==> src/rtl/tug_pkg.sv <==
// tug_pkg: shared state encoding and winner codes for the tug-of-war match sequencer
package tug_pkg;
    typedef enum logic [2:0] {IDLE, CLEAR, COUNTDOWN, PLAY, POINT, MATCH_OVER} state_t;
    localparam logic [1:0] WIN_NONE  = 2'b00;
    localparam logic [1:0] WIN_LEFT  = 2'b01;
    localparam logic [1:0] WIN_RIGHT = 2'b10;
endpackage

==> src/rtl/cycle_timer.sv <==
// cycle_timer: loadable down-counter; done is high while the count reads 0
// Ports: Clock, Reset (sync, active-high), load/load_val (restart count), done
module cycle_timer #(
    parameter int W = 26
) (
    input  logic         Clock,
    input  logic         Reset,
    input  logic         load,
    input  logic [W-1:0] load_val,
    output logic         done
);
    logic [W-1:0] count;
    always_ff @(posedge Clock) begin
        if (Reset) count <= '0;
        else if (load) count <= load_val;
        else if (count != '0) count <= count - W'(1);
    end
    assign done = count == '0;
endmodule

==> src/rtl/tug_match_ctrl.sv <==
// tug_match_ctrl: round/match sequencer gating player presses into the tug-of-war light chain
// Ports: Clock, Reset (sync, active-high), start, left_press/right_press, edge_left/edge_right in;
//        game_reset, left_go/right_go, round_active, left_score/right_score, winner out.
// Option: define TUG_FALSE_START_EN to award the round to the opponent on a countdown press.
module tug_match_ctrl
    import tug_pkg::*;
#(
    parameter int WIN_ROUNDS   = 3,
    parameter int SCORE_W      = 3,
    parameter int COUNT_CYCLES = 50000000,
    parameter int HOLD_CYCLES  = 25000000,
    parameter int CNT_W        = 26
) (
    input  logic               Clock,
    input  logic               Reset,
    input  logic               start,
    input  logic               left_press,
    input  logic               right_press,
    input  logic               edge_left,
    input  logic               edge_right,
    output logic               game_reset,
    output logic               left_go,
    output logic               right_go,
    output logic               round_active,
    output logic [SCORE_W-1:0] left_score,
    output logic [SCORE_W-1:0] right_score,
    output logic [1:0]         winner
);
    localparam logic [SCORE_W-1:0] WIN = SCORE_W'(WIN_ROUNDS);
    state_t             state, state_nxt;
    logic [SCORE_W-1:0] ls_nxt, rs_nxt;
    logic [1:0]         w_nxt;
    logic               done, load;
    logic [CNT_W-1:0]   load_val;
    // the timer restarts on every state change, sized for the state being entered
    assign load     = state_nxt != state;
    assign load_val = state_nxt == CLEAR     ? CNT_W'(1) :
                      state_nxt == COUNTDOWN ? CNT_W'(COUNT_CYCLES - 1) :
                                               CNT_W'(HOLD_CYCLES - 1);
    cycle_timer #(.W(CNT_W)) u_timer (
        .Clock    (Clock),
        .Reset    (Reset),
        .load     (load),
        .load_val (load_val),
        .done     (done)
    );
    always_ff @(posedge Clock) begin
        if (Reset) begin
            state       <= IDLE;
            left_score  <= '0;
            right_score <= '0;
            winner      <= WIN_NONE;
        end else begin
            state       <= state_nxt;
            left_score  <= ls_nxt;
            right_score <= rs_nxt;
            winner      <= w_nxt;
        end
    end
    always_comb begin
        state_nxt = state;
        ls_nxt    = left_score;
        rs_nxt    = right_score;
        w_nxt     = winner;
        case (state)
            IDLE, MATCH_OVER: if (start) begin
                state_nxt = CLEAR;
                ls_nxt    = '0;
                rs_nxt    = '0;
                w_nxt     = WIN_NONE;
            end
            CLEAR: if (done) state_nxt = COUNTDOWN;
            COUNTDOWN: begin
`ifdef TUG_FALSE_START_EN
                if (left_press & ~right_press) begin
                    state_nxt = POINT;
                    rs_nxt    = right_score + SCORE_W'(1);
                end else if (right_press & ~left_press) begin
                    state_nxt = POINT;
                    ls_nxt    = left_score + SCORE_W'(1);
                end else
`endif
                if (done) state_nxt = PLAY;
            end
            PLAY: begin
                // simultaneous presses never score, matching the chain's no-move rule
                if (edge_left & left_press & ~right_press) begin
                    state_nxt = POINT;
                    ls_nxt    = left_score + SCORE_W'(1);
                end else if (edge_right & right_press & ~left_press) begin
                    state_nxt = POINT;
                    rs_nxt    = right_score + SCORE_W'(1);
                end
            end
            POINT: if (done) begin
                if (left_score == WIN || right_score == WIN) begin
                    state_nxt = MATCH_OVER;
                    w_nxt     = left_score == WIN ? WIN_LEFT : WIN_RIGHT;
                end else begin
                    state_nxt = CLEAR;
                end
            end
            default: state_nxt = IDLE;
        endcase
    end
    assign game_reset   = Reset | (state == IDLE) | (state == CLEAR);
    assign round_active = state == PLAY;
    assign left_go      = left_press & round_active;
    assign right_go     = right_press & round_active;
endmodule

==> config.mk <==
export PLATFORM = ihp-sg13g2
export DESIGN_NAME = tug_match_ctrl
export DESIGN_NICKNAME = d
export VERILOG_FILES = /design/src/rtl/tug_pkg.sv /design/src/rtl/cycle_timer.sv /design/src/rtl/tug_match_ctrl.sv
export SDC_FILE = /design/constraint.sdc
export NUM_CORES = 1
export LEC_CHECK = 0
export ABC_CLOCK_PERIOD_IN_PS = 3650
export BUFFER_PORTS_ARGS = -buffer_cell sg13g2_buf_2
export CAP_MARGIN = 20
export CORE_ASPECT_RATIO = 0.5
export CORE_MARGIN = 35
export CORE_UTILIZATION = 45
export DETAILED_ROUTE_END_ITERATION = 10
export GPL_TIMING_DRIVEN = 0
export SYNTH_ARGS = -nofsm -noshare
export SYNTH_HDL_FRONTEND = slang
export SYNTH_HIERARCHICAL = 1
export SYNTH_SLANG_ARGS = --single-unit
==> constraint.sdc <==
create_clock -name Clock -period 3.65 [get_ports Clock]
set_input_delay 0.365 -clock Clock [delete_from_list [all_inputs] [get_ports Clock]]
set_output_delay 0.365 -clock Clock [all_outputs]
set_load 0.02 [all_outputs]
* Word-level counts from Yosys, hierarchy flattened
Index checks and enable logic that the tools add are counted.
** Storage, ports and cells
- Register bits after elaboration :: 37
- Input port bits :: 7
- Output and inout bits :: 12
- Logic and storage cells :: 68
** Operators by class
- Add/subtract/negate cells :: 3
- Equality and inequality tests :: 16
- Mux-type cells :: 23
- Bitwise logic cells :: 10
- Reduce and logical (&&, ||, !) cells :: 11
** Operators by type and width (count)
- $mux W26 :: 4
- $mux W3 :: 11
- $logic_not A26 Y1 :: 1
- $reduce_bool A26 Y1 :: 1
- $sub A26 B1 Y26 const B :: 1
- $eq A3 B2 Y1 const B :: 5
- $pmux W3 S5 :: 1
- $pmux W3 S2 :: 2
- $mux W2 :: 4
- $ne A2 B2 Y1 const B :: 4
- $reduce_and A4 Y1 :: 2
- $add A3 B1 Y3 const B :: 2
- $and A1 B1 Y1 :: 6
- $eq A3 B1 Y1 const B :: 2
- $eq A3 B3 Y1 const B :: 2
- $reduce_bool A2 Y1 :: 3
- $ne A2 B1 Y1 const B :: 2
- $pmux W2 S2 :: 1
- $logic_not A3 Y1 :: 1
- $ne A3 B3 Y1 :: 1
- $reduce_and A3 Y1 :: 1
- $not A1 Y1 :: 2
- $or A1 B1 Y1 :: 2
- $reduce_or A2 Y1 :: 1
- $logic_or A1 B1 Y1 :: 1

* Longest topological paths before layout
Gate-level depths: netlist of run 1.
- Depth after elaboration :: 9
- Mapped depth :: 17
- Depth with buffers taken out :: 14

* By module
Netlist of run 1, hierarchy kept.
** Modules (own cells, without submodules)
- cycle_timer :: instances 1, cells each 186, area an instance 2788.6 um^2, sequential area each 1273.7 um^2
- tug_match_ctrl :: instances 1, cells each 112, area an instance 1504.1 um^2, sequential area each 538.9 um^2

* Worst setup path after synthesis of run 1
No wires, ideal clock.
- Path type :: register to register
- Start point :: register u_timer.count[14]
- End point :: register u_timer.count[20]
- Library setup time :: 129 ps
- Arrival time :: 1953 ps
- Slack :: 1568 ps
- Cell stages (with the launch flop) :: 18
- Buffers on the path :: 3
- Period minus slack after synthesis :: 2082 ps
- Cell sequence :: dfrbpq_1 > nor4_1 > nand4_1 > buf_1 > or3_1 > buf_4 > inv_1 > nand2_1 > o21ai_1 > nand2b_1 > o21ai_1 > nand3_1 > buf_1 > nor2b_1 > and2_1 > or4_1 > o21ai_1 > nor3_1
** Between the ends
- Elaborated cells on any way between the ends :: 13
- Those cells by class :: 1 x add/sub; 2 x eq/ne; 7 x mux; 3 x reduce/logical
** RTL lines
- start: declaration :: RTL line cycle_timer.sv:12 : logic [W-1:0] count;
- start signal: assignment :: RTL line cycle_timer.sv:15 : else if (load) count <= load_val;
- start signal: assignment :: RTL line cycle_timer.sv:16 : else if (count != '0) count <= count - W'(1);
- $logic_not A26 Y1 * :: RTL line cycle_timer.sv:18 : assign done = count == '0;
- named net done :: RTL line tug_match_ctrl.sv:33 : logic done, load;
- $mux W3 (on tied branches) :: RTL line tug_match_ctrl.sv:95, tug_match_ctrl.sv:72, tug_match_ctrl.sv:83
- $pmux W3 S5 * :: RTL line tug_match_ctrl.sv:65 : case (state)
- $ne A3 B3 Y1 * :: RTL line tug_match_ctrl.sv:36 : assign load = state_nxt != state;
- named net load :: RTL line tug_match_ctrl.sv:33
- $mux W26 or $reduce_bool A2 Y1 (tied branches)
The timed path passes the listed nets; every way through them passes the cells marked *. The select of a mux whose other input is x is not followed.
A chain may end at the register's enable or synchronous reset.

* Worst setup path in the final report of run 1
- Start point :: register u_timer.count[0]
- End point :: register u_timer.count[11]
Same word-level chain as after synthesis.

==> out/metrics.cfg, run 1 <==
[place]
place_inst = 371
place_congestion = 0.517
port_buffers = 18
place_area_mm2 = 0.00486
hpwl_mm = 6.95

[cells_and_area]
num-fill-cells = 525
drive_gt1_frac = 0.104
finalNonFillerCells = 383
antenna_cells = 0
nets = 389
syn_to_final_growth_pct = 16.5
final_area_mm2 = 0.00500

[yosys]
netlist-cell-type-count = 32
syn_area_per_cell_um2 = 14.4
synthCells = 298
ys_ff_latch = 37
synth_area_mm2 = 0.00429
ys.flop_type = dfrbpq_1
ys_seq_area_frac = 0.422
yosysWarningCount = 4

[pwr]
pwr-share-comb = 0.199
clockPowerShare = 0.186
p_seq_frac = 0.614
swShare = 0.241
leakage_nw = 254
p_int_mw = 0.776
ir_drop_mv = 1.57
power_mw = 1.02
switchingPower_mw = 0.247
powerDensity_mw_per_mm2 = 205

[floorplan]
tap_cells = 0
core_mm2 = 0.00885
placementRows = 17
die_area_mm2 = 0.0289
start_util = 0.485
die_height_um = 139
die_w_um = 208
pin_count = 19

[sta]
fin_tns_setup_ps = 0
drv_fanout = 0
fmax_mhz = 336
setup-violations-final = 0
clock_skew_ps = 5.41
relSlewSlack = 0.837
drv_slew = 0
fin_crit_ps = 2980
fin_crit_sh = 0.816
hold_violations = 0
rsz0062_at_grt = no
worst_pin_slew_ps = 408

[critical_path]
crit_type = flip-flop to flip-flop
crit_chain = nor4_2 > nand4_1 > or3_1 > buf_4 > buf_1 > inv_1 > nand2_1 > o21ai_1 > nand2b_1 > o21ai_1 > nand3_1 > buf_1 > nor2b_1 > buf_1 > buf_1 > nand2_1 > o21ai_1
crit_slowest_cell = nor4_2
crit_path_max_incr_delay_ps = 320
worstPathArrival_ps = 3070
worstPathRequired_ps = 3750
path_max_fanout = 8
endpoint_kind = flip-flop
start_kind = flip-flop
cpMostUsedCell = buf_1

[clocking]
cts_setup_buffers = 0
clk_latency_ps = 230
htree_levels = 3
clk_pin_slew_ps = 40
tritoncts = built
clk_path_buf_depth = 2
cts_resized = 0
cts_hold_buf = 0
clkSinkCount = 37
cts-buffers-inserted = 9
root_buffer = buf_4

[hold_path]
min_path_type = input port to flip-flop

[global_routing]
antenna_found_initial = 0
grt_pass1_wl_mm = 14.1
first_global_vias = 2340
grt_overflow = 0
grtUsageTotal = 0.0417
grt_max_degree = 9

[detailed_routing]
dr_total_vias = 2322
dr.pass1.iters = 4
viasPerCell = 6.06
routedWlPerCell_um = 23.1
drtAntennaViolNets = 0
dr.first_iter.drc_count = 155
drc_errors = 0
wirelength_mm = 8.84

[outcome]
status = completed

[job]
drv_cap = 0

==> power groups by stage <==
stage | Combinational [mW] | Sequential (mW) | Clock, mW
floorplan | 0.151 | 0.628 | 0
global placement | 0.188 | 0.633 | 0
detailed placement | 0.200 | 0.635 | 0
CTS | 0.202 | 0.628 | 0.197
global route | 0.227 | 0.631 | 0.212
finish | 0.204 | 0.628 | 0.191
==> cell type report <==
cell class                 instances  area [um^2]  share of cell area
buffer                            16          165              0.0330
clock buffer                       9          131              0.0261
sequential                        37         1810               0.362
clock inverter                     3         16.3             0.00326
timing repair buffer              34          279              0.0559
tie                               42          305              0.0609
inverter                          20          111              0.0221
multi-input combinational        222         2180               0.436
==> worst paths after layout <==
| kind | from | end | slack, ps | cells after the start |
|---|---|---|---|---|
| max | u_timer/count[0] | u_timer/count[11] | 670 | 17 |
| min | Reset | winner[1] | 300 | 2 |
| max reg2reg | u_timer/count[0] | u_timer/count[11] | 670 | 17 |
| min reg2reg | winner[1] | winner[1] | 310 | 2 |
==> worst max-delay path, delay by kind of cell (launching register included) <==
family                 cells  cell delay, ps
AND/OR/NAND/NOR            8            1500
AO/OA/AOI/OAI              3             190
flip-flops                 1             240
buffers and inverters      6             910
==> sequential cells by signal, indices dropped and copies added (netlist names) <==
register       count
left_score         3
right_score        3
state              3
u_timer/count     26
winner             2
==> kinds of logic (layout without fill, tap and decap cells) <==
kind of cell / after synthesis / count (layout) / synth area share
and+or+nand+nor: 148 / 148 / 0.322
AOI/OAI and AO/OA: 61 / 61 / 0.142
DFF: 37 / 37 / 0.422
buffers and inverters: 36 / 82 / 0.0642
xor gates and xnor gates: 12 / 12 / 0.0406
other: 3 / 42 / 0.00507
muxes: 1 / 1 / 0.00423
==> placed cells by master (no fill, tap or decap), types with 2 or more instances in the layout <==
master and instances:
buf_4 11, o21ai_1 29, nor4_1 10, nor4_2 4, or3_1 3, and2_1 9, buf_8 2, tiehi 38
a21oi_1 17, a21o_1 2, nor3_1 20, nand2b_1 7, nand2_1 28, nand3b_1 5, xor2_1 4, or2_1 2
a22oi_1 6, nor2b_1 7, nor2_2 3, nand3_1 12, dfrbpq_1 37, or4_1 6, nand4_1 3, buf_2 19
nor2_1 29, tielo 4, a221oi_1 7, xnor2_1 8, buf_1 27, inv_1 22
==> metrics by stage <==
step                utilization  setup WS (ps)  hold WS, ps
floorplan                     -           1570          288
global placement          0.535           1070          303
detailed placement        0.548            738          308
CTS                       0.565            720          288
global route              0.565            426          285
finish                    0.565            673          298
==> routing by layer <==
layer	GRT usage	routed length, um	vias to the layer above
Metal1	-	-	1195
Metal2	0.0928	4220	1035
Metal3	0.0753	4190	89
Metal4	0	415	3
Metal5	0	11	-
==> cell usage after synthesis (3+ instances only) <==
cell type,n,area [um^2]
and2_1,9,81.6
nor2b_1,7,63.5
a221oi_1,7,102
nand3b_1,5,63.5
a21oi_1,17,154
inv_1,19,103
or3_1,3,38.1
nor2_2,3,32.7
a22oi_1,6,65.1
o21ai_1,29,263
nand2b_1,7,63.5
nor2_1,29,210
nand2_1,28,203
dfrbpq_1,37,1810
buf_1,11,79.8
nor4_1,10,109
nor4_2,4,87.1
nand4_1,3,32.7
xnor2_1,8,116
or4_1,6,87.1
nand3_1,12,109
nor3_1,20,181
xor2_1,4,58.1
(Power assumes the default switching activity.)
==> inputs of run 2 (changes only) <==
ABC_CLOCK_PERIOD_IN_PS = 2550   (was 3650)
PLACE_DENSITY = 0.66   (was unset)
clock period = 2.55 ns   (was 3.65 ns; I/O delays follow)
==> out/metrics.cfg, run 2 (synthesized netlist as in run 1, its figures left out) <==
[sta]
fin_hold_ws_ps = 187
drv_fanout = 0
drv_slew = 0
hold_violations = 0
fin_tns_setup_ps = 0
worst_pin_slew_ps = 353
fin_crit_sh = 0.941
fmax_mhz = 417
clock_skew_ps = 4.18
setup-violations-final = 0
relSlewSlack = 0.859
fin_crit_ps = 2400

[cells_and_area]
final_common_cell = tiehi
final_cell_mix = 38 x tiehi, 37 x dfrbpq_1, 29 x o21ai_1, 29 x nor2_1, 27 x nand2_1
finalNonFillerCells = 387
drive_gt1_frac = 0.142
nets = 393
fin_util = 0.576
antenna_cells = 0
syn_to_final_growth_pct = 18.7
regMostFlops = u_timer/count
largest_reg_flops = 26

[detailed_routing]
dr.first_iter.drc_count = 131
dr_wl_metal3_mm = 4.28
drtAntennaViolNets = 0
dr.pass1.iters = 4
viasPerCell = 5.95
wirelength_metal2_mm = 4.34
dr_total_vias = 2301
wl_metal4_um = 391
routedWlPerCell_um = 23.3
drc_errors = 0
wirelength_mm = 9.01

[critical_path]
crit_type = flip-flop to flip-flop
start_kind = flip-flop
rr_endpoint = u_timer/count[11]
r2r-start = u_timer/count[15]
rrSetupSlack_ps = 150
worstPathArrival_ps = 2490
rr_worst_depth = 18
worstPathRequired_ps = 2640
endpoint_kind = flip-flop
path_max_fanout = 8

[pwr]
power_mw = 1.48
leakage_nw = 255
ir_drop_mv = 4.66
powerDensity_mw_per_mm2 = 290

[global_routing]
grtUsageTotal = 0.0419
antenna_found_initial = 0
grt_max_degree = 9
grt_pass1_wl_mm = 14.1
grt_overflow = 0
first_global_vias = 2235

[floorplan]
pin_count = 19
tap_cells = 0
placementRows = 17
start_util = 0.485
core_mm2 = 0.00885
die_height_um = 139
die_w_um = 208
die_area_mm2 = 0.0289

[clocking]
clk_pin_slew_ps = 40
clk_latency_ps = 220
htree_levels = 3
cts_hold_buf = 0
cts-buffers-inserted = 9
root_buffer = buf_4
clkSinkCount = 37
tritoncts = built
clk_path_buf_depth = 2

[hold_path]
min_from = Reset
min_path_type = input port to flip-flop
min_path_cells = 2
hold_end = winner[1]

[place]
place_congestion = 0.509
port_buffers = 18
place_inst = 371
hpwl_mm = 7.06

[outcome]
status = completed

[job]
drv_cap = 0

-- run 2: worst max path at each step --
stage	depth (start not counted)	slack (ps)	endpoint	startpoint
2_1_floorplan	17	470	u_timer/count[20]	u_timer/count[14]
3_3_place_gp	15	20	u_timer/count[11]	u_timer/count[0]
3_5_place_dp	18	-340	u_timer/count[14]	u_timer/count[8]
4_1_cts	18	20	u_timer/count[11]	u_timer/count[15]
5_1_grt	18	-8	u_timer/count[5]	u_timer/count[15]
6_report	18	150	u_timer/count[11]	u_timer/count[15]
-- run 2: area by class of cell --
type / count / area (um^2)
inverter: 20 / 118
fill: 498 / 3760
timing repair buffer: 39 / 339
sequential: 37 / 1810
multi-input combinational: 222 / 2210
clock buffer: 9 / 131
buffer: 15 / 161
tie: 42 / 305
clock inverter: 3 / 16.3
-- run 2: repair_timing --
item / CTS / global route
setup buffers: 2 / 3
resized for setup: 11 / 7
gates cloned: 0 / 0
endpoints found under the setup margin: 24 / 22
pin swaps: 3 / 2
-- run 2: report_power, final --
part / switching, mW / total (mW) / internal, mW
clock network: 0.133 / 0.265 / 0.133
logic: 0.183 / 0.311 / 0.129
registers: 0.0387 / 0.901 / 0.862
total: 0.354 / 1.48 / 1.12
-- run 2: through the flow --
step                area, um^2  setup WS, ps
global placement          4740          17.1
detailed placement        4860          -338
floorplan                 4580           468
CTS                       5050          18.9
finish                    5090           150
global route              5090         -7.98
-- run 2: layer usage --
metal,track usage,vias to the layer above,share of wire
Metal1,-,1206,-
Metal2,0.0936,1028,0.48
Metal3,0.0756,67,0.48
Metal4,0,0,0.043
Metal5,0,-,0
-- run 2: critical path: stages (launching register included) --
cell      delay, ps
dfrbpq_1        220
nor4_2          180
nand4_1         140
buf_1           110
buf_2           120
or3_1           190
buf_4           100
buf_2           130
inv_4            70
inv_2            50
nor2_1           80
mux2_1          130
o21ai_1          60
nand3_1         120
nor2b_2         170
buf_1           130
buf_4           140
nand2_1          60
o21ai_1          60
==> inputs of run 3 (changes only) <==
ABC_CLOCK_PERIOD_IN_PS = 2700   (was 2550)
PLACE_DENSITY = unset   (was 0.66)
clock period = 2.7 ns   (was 2.55 ns; I/O delays follow)
==> out/metrics.cfg, run 3 (synthesized netlist as in run 1, its figures left out) <==
[sta]
hold_violations = 0
clock_skew_ps = 5.40
fin_crit_sh = 0.929
rsz0062_at_grt = no
fin_crit_ps = 2510
fin_hold_ws_ps = 205
fmax_mhz = 399
drv_slew = 0
fin_tns_setup_ps = 0
relSlewSlack = 0.843
setup-violations-final = 0
drv_fanout = 0
worst_pin_slew_ps = 395

[cells_and_area]
syn_to_final_growth_pct = 18.1
num-fill-cells = 531
antenna_cells = 0
seq_area_mm2 = 0.00181
final_cell_mix = 38 x tiehi, 37 x dfrbpq_1, 29 x o21ai_1, 29 x nor2_1, 28 x buf_1
final_common_cell = tiehi
regMostFlops = u_timer/count
drive_gt1_frac = 0.124
largest_reg_flops = 26
nets = 394
fin_util = 0.573
multi_input_area_mm2 = 0.00220

[detailed_routing]
routedWlPerCell_um = 23.1
drtAntennaViolNets = 0
drc_errors = 0
dr.first_iter.drc_count = 146
dr_total_vias = 2342
dr.pass1.iters = 4
wirelength_mm = 8.98
viasPerCell = 6.04

[global_routing]
grt_pass1_wl_mm = 14.2
use_metal2 = 0.0931
grtUsageTotal = 0.0418
grt-busiest-layer = Metal2
grt_max_degree = 9
grt_use_metal3 = 0.0754
antenna_found_initial = 0
use_metal4 = 0
first_global_vias = 2347
grt_overflow = 0

[critical_path]
crit_type = flip-flop to flip-flop
rrSetupSlack_ps = 190
worstPathArrival_ps = 2610
endpoint_kind = flip-flop
path_max_fanout = 8
worstPathRequired_ps = 2800
start_kind = flip-flop

[pwr]
powerDensity_mw_per_mm2 = 275
p_int_mw = 1.06
ir_drop_mv = 1.73
clockPowerShare = 0.184
leakage_nw = 249
switchingPower_mw = 0.337
swShare = 0.242
p_seq_frac = 0.610
pwr-share-comb = 0.206

[clocking]
cts_hold_buf = 0
clk_pin_slew_ps = 40
htree_levels = 3
tritoncts = built
cts-buffers-inserted = 9
clk_path_buf_depth = 2
root_buffer = buf_4
clkSinkCount = 37
clk_latency_ps = 230

[place]
port_buffers = 18
hpwl_mm = 6.95
place_congestion = 0.517

[floorplan]
die_height_um = 139
die_w_um = 208
core_mm2 = 0.00885
pin_count = 19
die_area_mm2 = 0.0289
tap_cells = 0
start_util = 0.485
placementRows = 17

[outcome]
status = completed

[job]
drv_cap = 0

[hold_path]
min_path_type = input port to flip-flop

## run 3: timing repair
| action | CTS | global route |
|---|---|---|
| pin swaps | 1 | 2 |
| gates resized for setup | 5 | 4 |
| endpoints found under the setup margin | 21 | 23 |
| setup buffers | 1 | 5 |
| gates cloned | 0 | 0 |
## run 3: final cells by class
cell class                      count  area share
Clock buffer                        9      0.0258
Buffer                             15      0.0311
Clock inverter                      3     0.00322
Sequential cell                    37       0.357
Inverter                           20      0.0222
Timing Repair Buffer               40      0.0662
Tie cell                           42      0.0601
Multi-Input combinational cell    222       0.434
## run 3: metal layers
layer | wire length (um) | part of all wire | up-vias
Metal1 | - | - | 1205
Metal2 | 4250 | 0.47 | 1039
Metal3 | 4220 | 0.47 | 98
Metal5 | 0 | 0 | -
Metal4 | 512 | 0.057 | 0
## run 3: stage by stage
step	setup slack [ps]	cells	cell area, um^2	power (mW)
finish	191	388	5070	1.39
global route	26.9	388	5070	1.46
CTS	9.33	384	5020	1.39
detailed placement	-212	371	4860	1.13
global placement	115	355	4740	1.11
floorplan	618	337	4580	1.05
## run 3: final timing paths
path,from,to,cells past startpoint
min reg2reg,winner[1],winner[1],2
min,Reset,winner[1],2
max,u_timer/count[11],u_timer/count[11],18
max reg2reg,u_timer/count[11],u_timer/count[11],18
## run 3: power groups by stage
stage / Clock, mW / Combinational [mW] / Sequential (mW)
after global routing: 0.287 / 0.319 / 0.854
after floorplan: 0 / 0.204 / 0.849
after global placement: 0 / 0.254 / 0.856
final: 0.257 / 0.287 / 0.850
after CTS: 0.266 / 0.276 / 0.849
after detailed placement: 0 / 0.271 / 0.858
## run 3: critical path: stages (launching register included)
cell	delay (ps)
dfrbpq_1	210
nor4_2	200
nand4_1	140
buf_1	110
buf_1	140
or3_1	200
buf_4	100
buf_2	130
inv_2	100
inv_1	90
nor2_1	100
mux2_1	120
o21ai_1	50
nand3_1	110
nor2b_2	170
buf_1	120
buf_2	140
nand2_1	80
o21ai_1	60
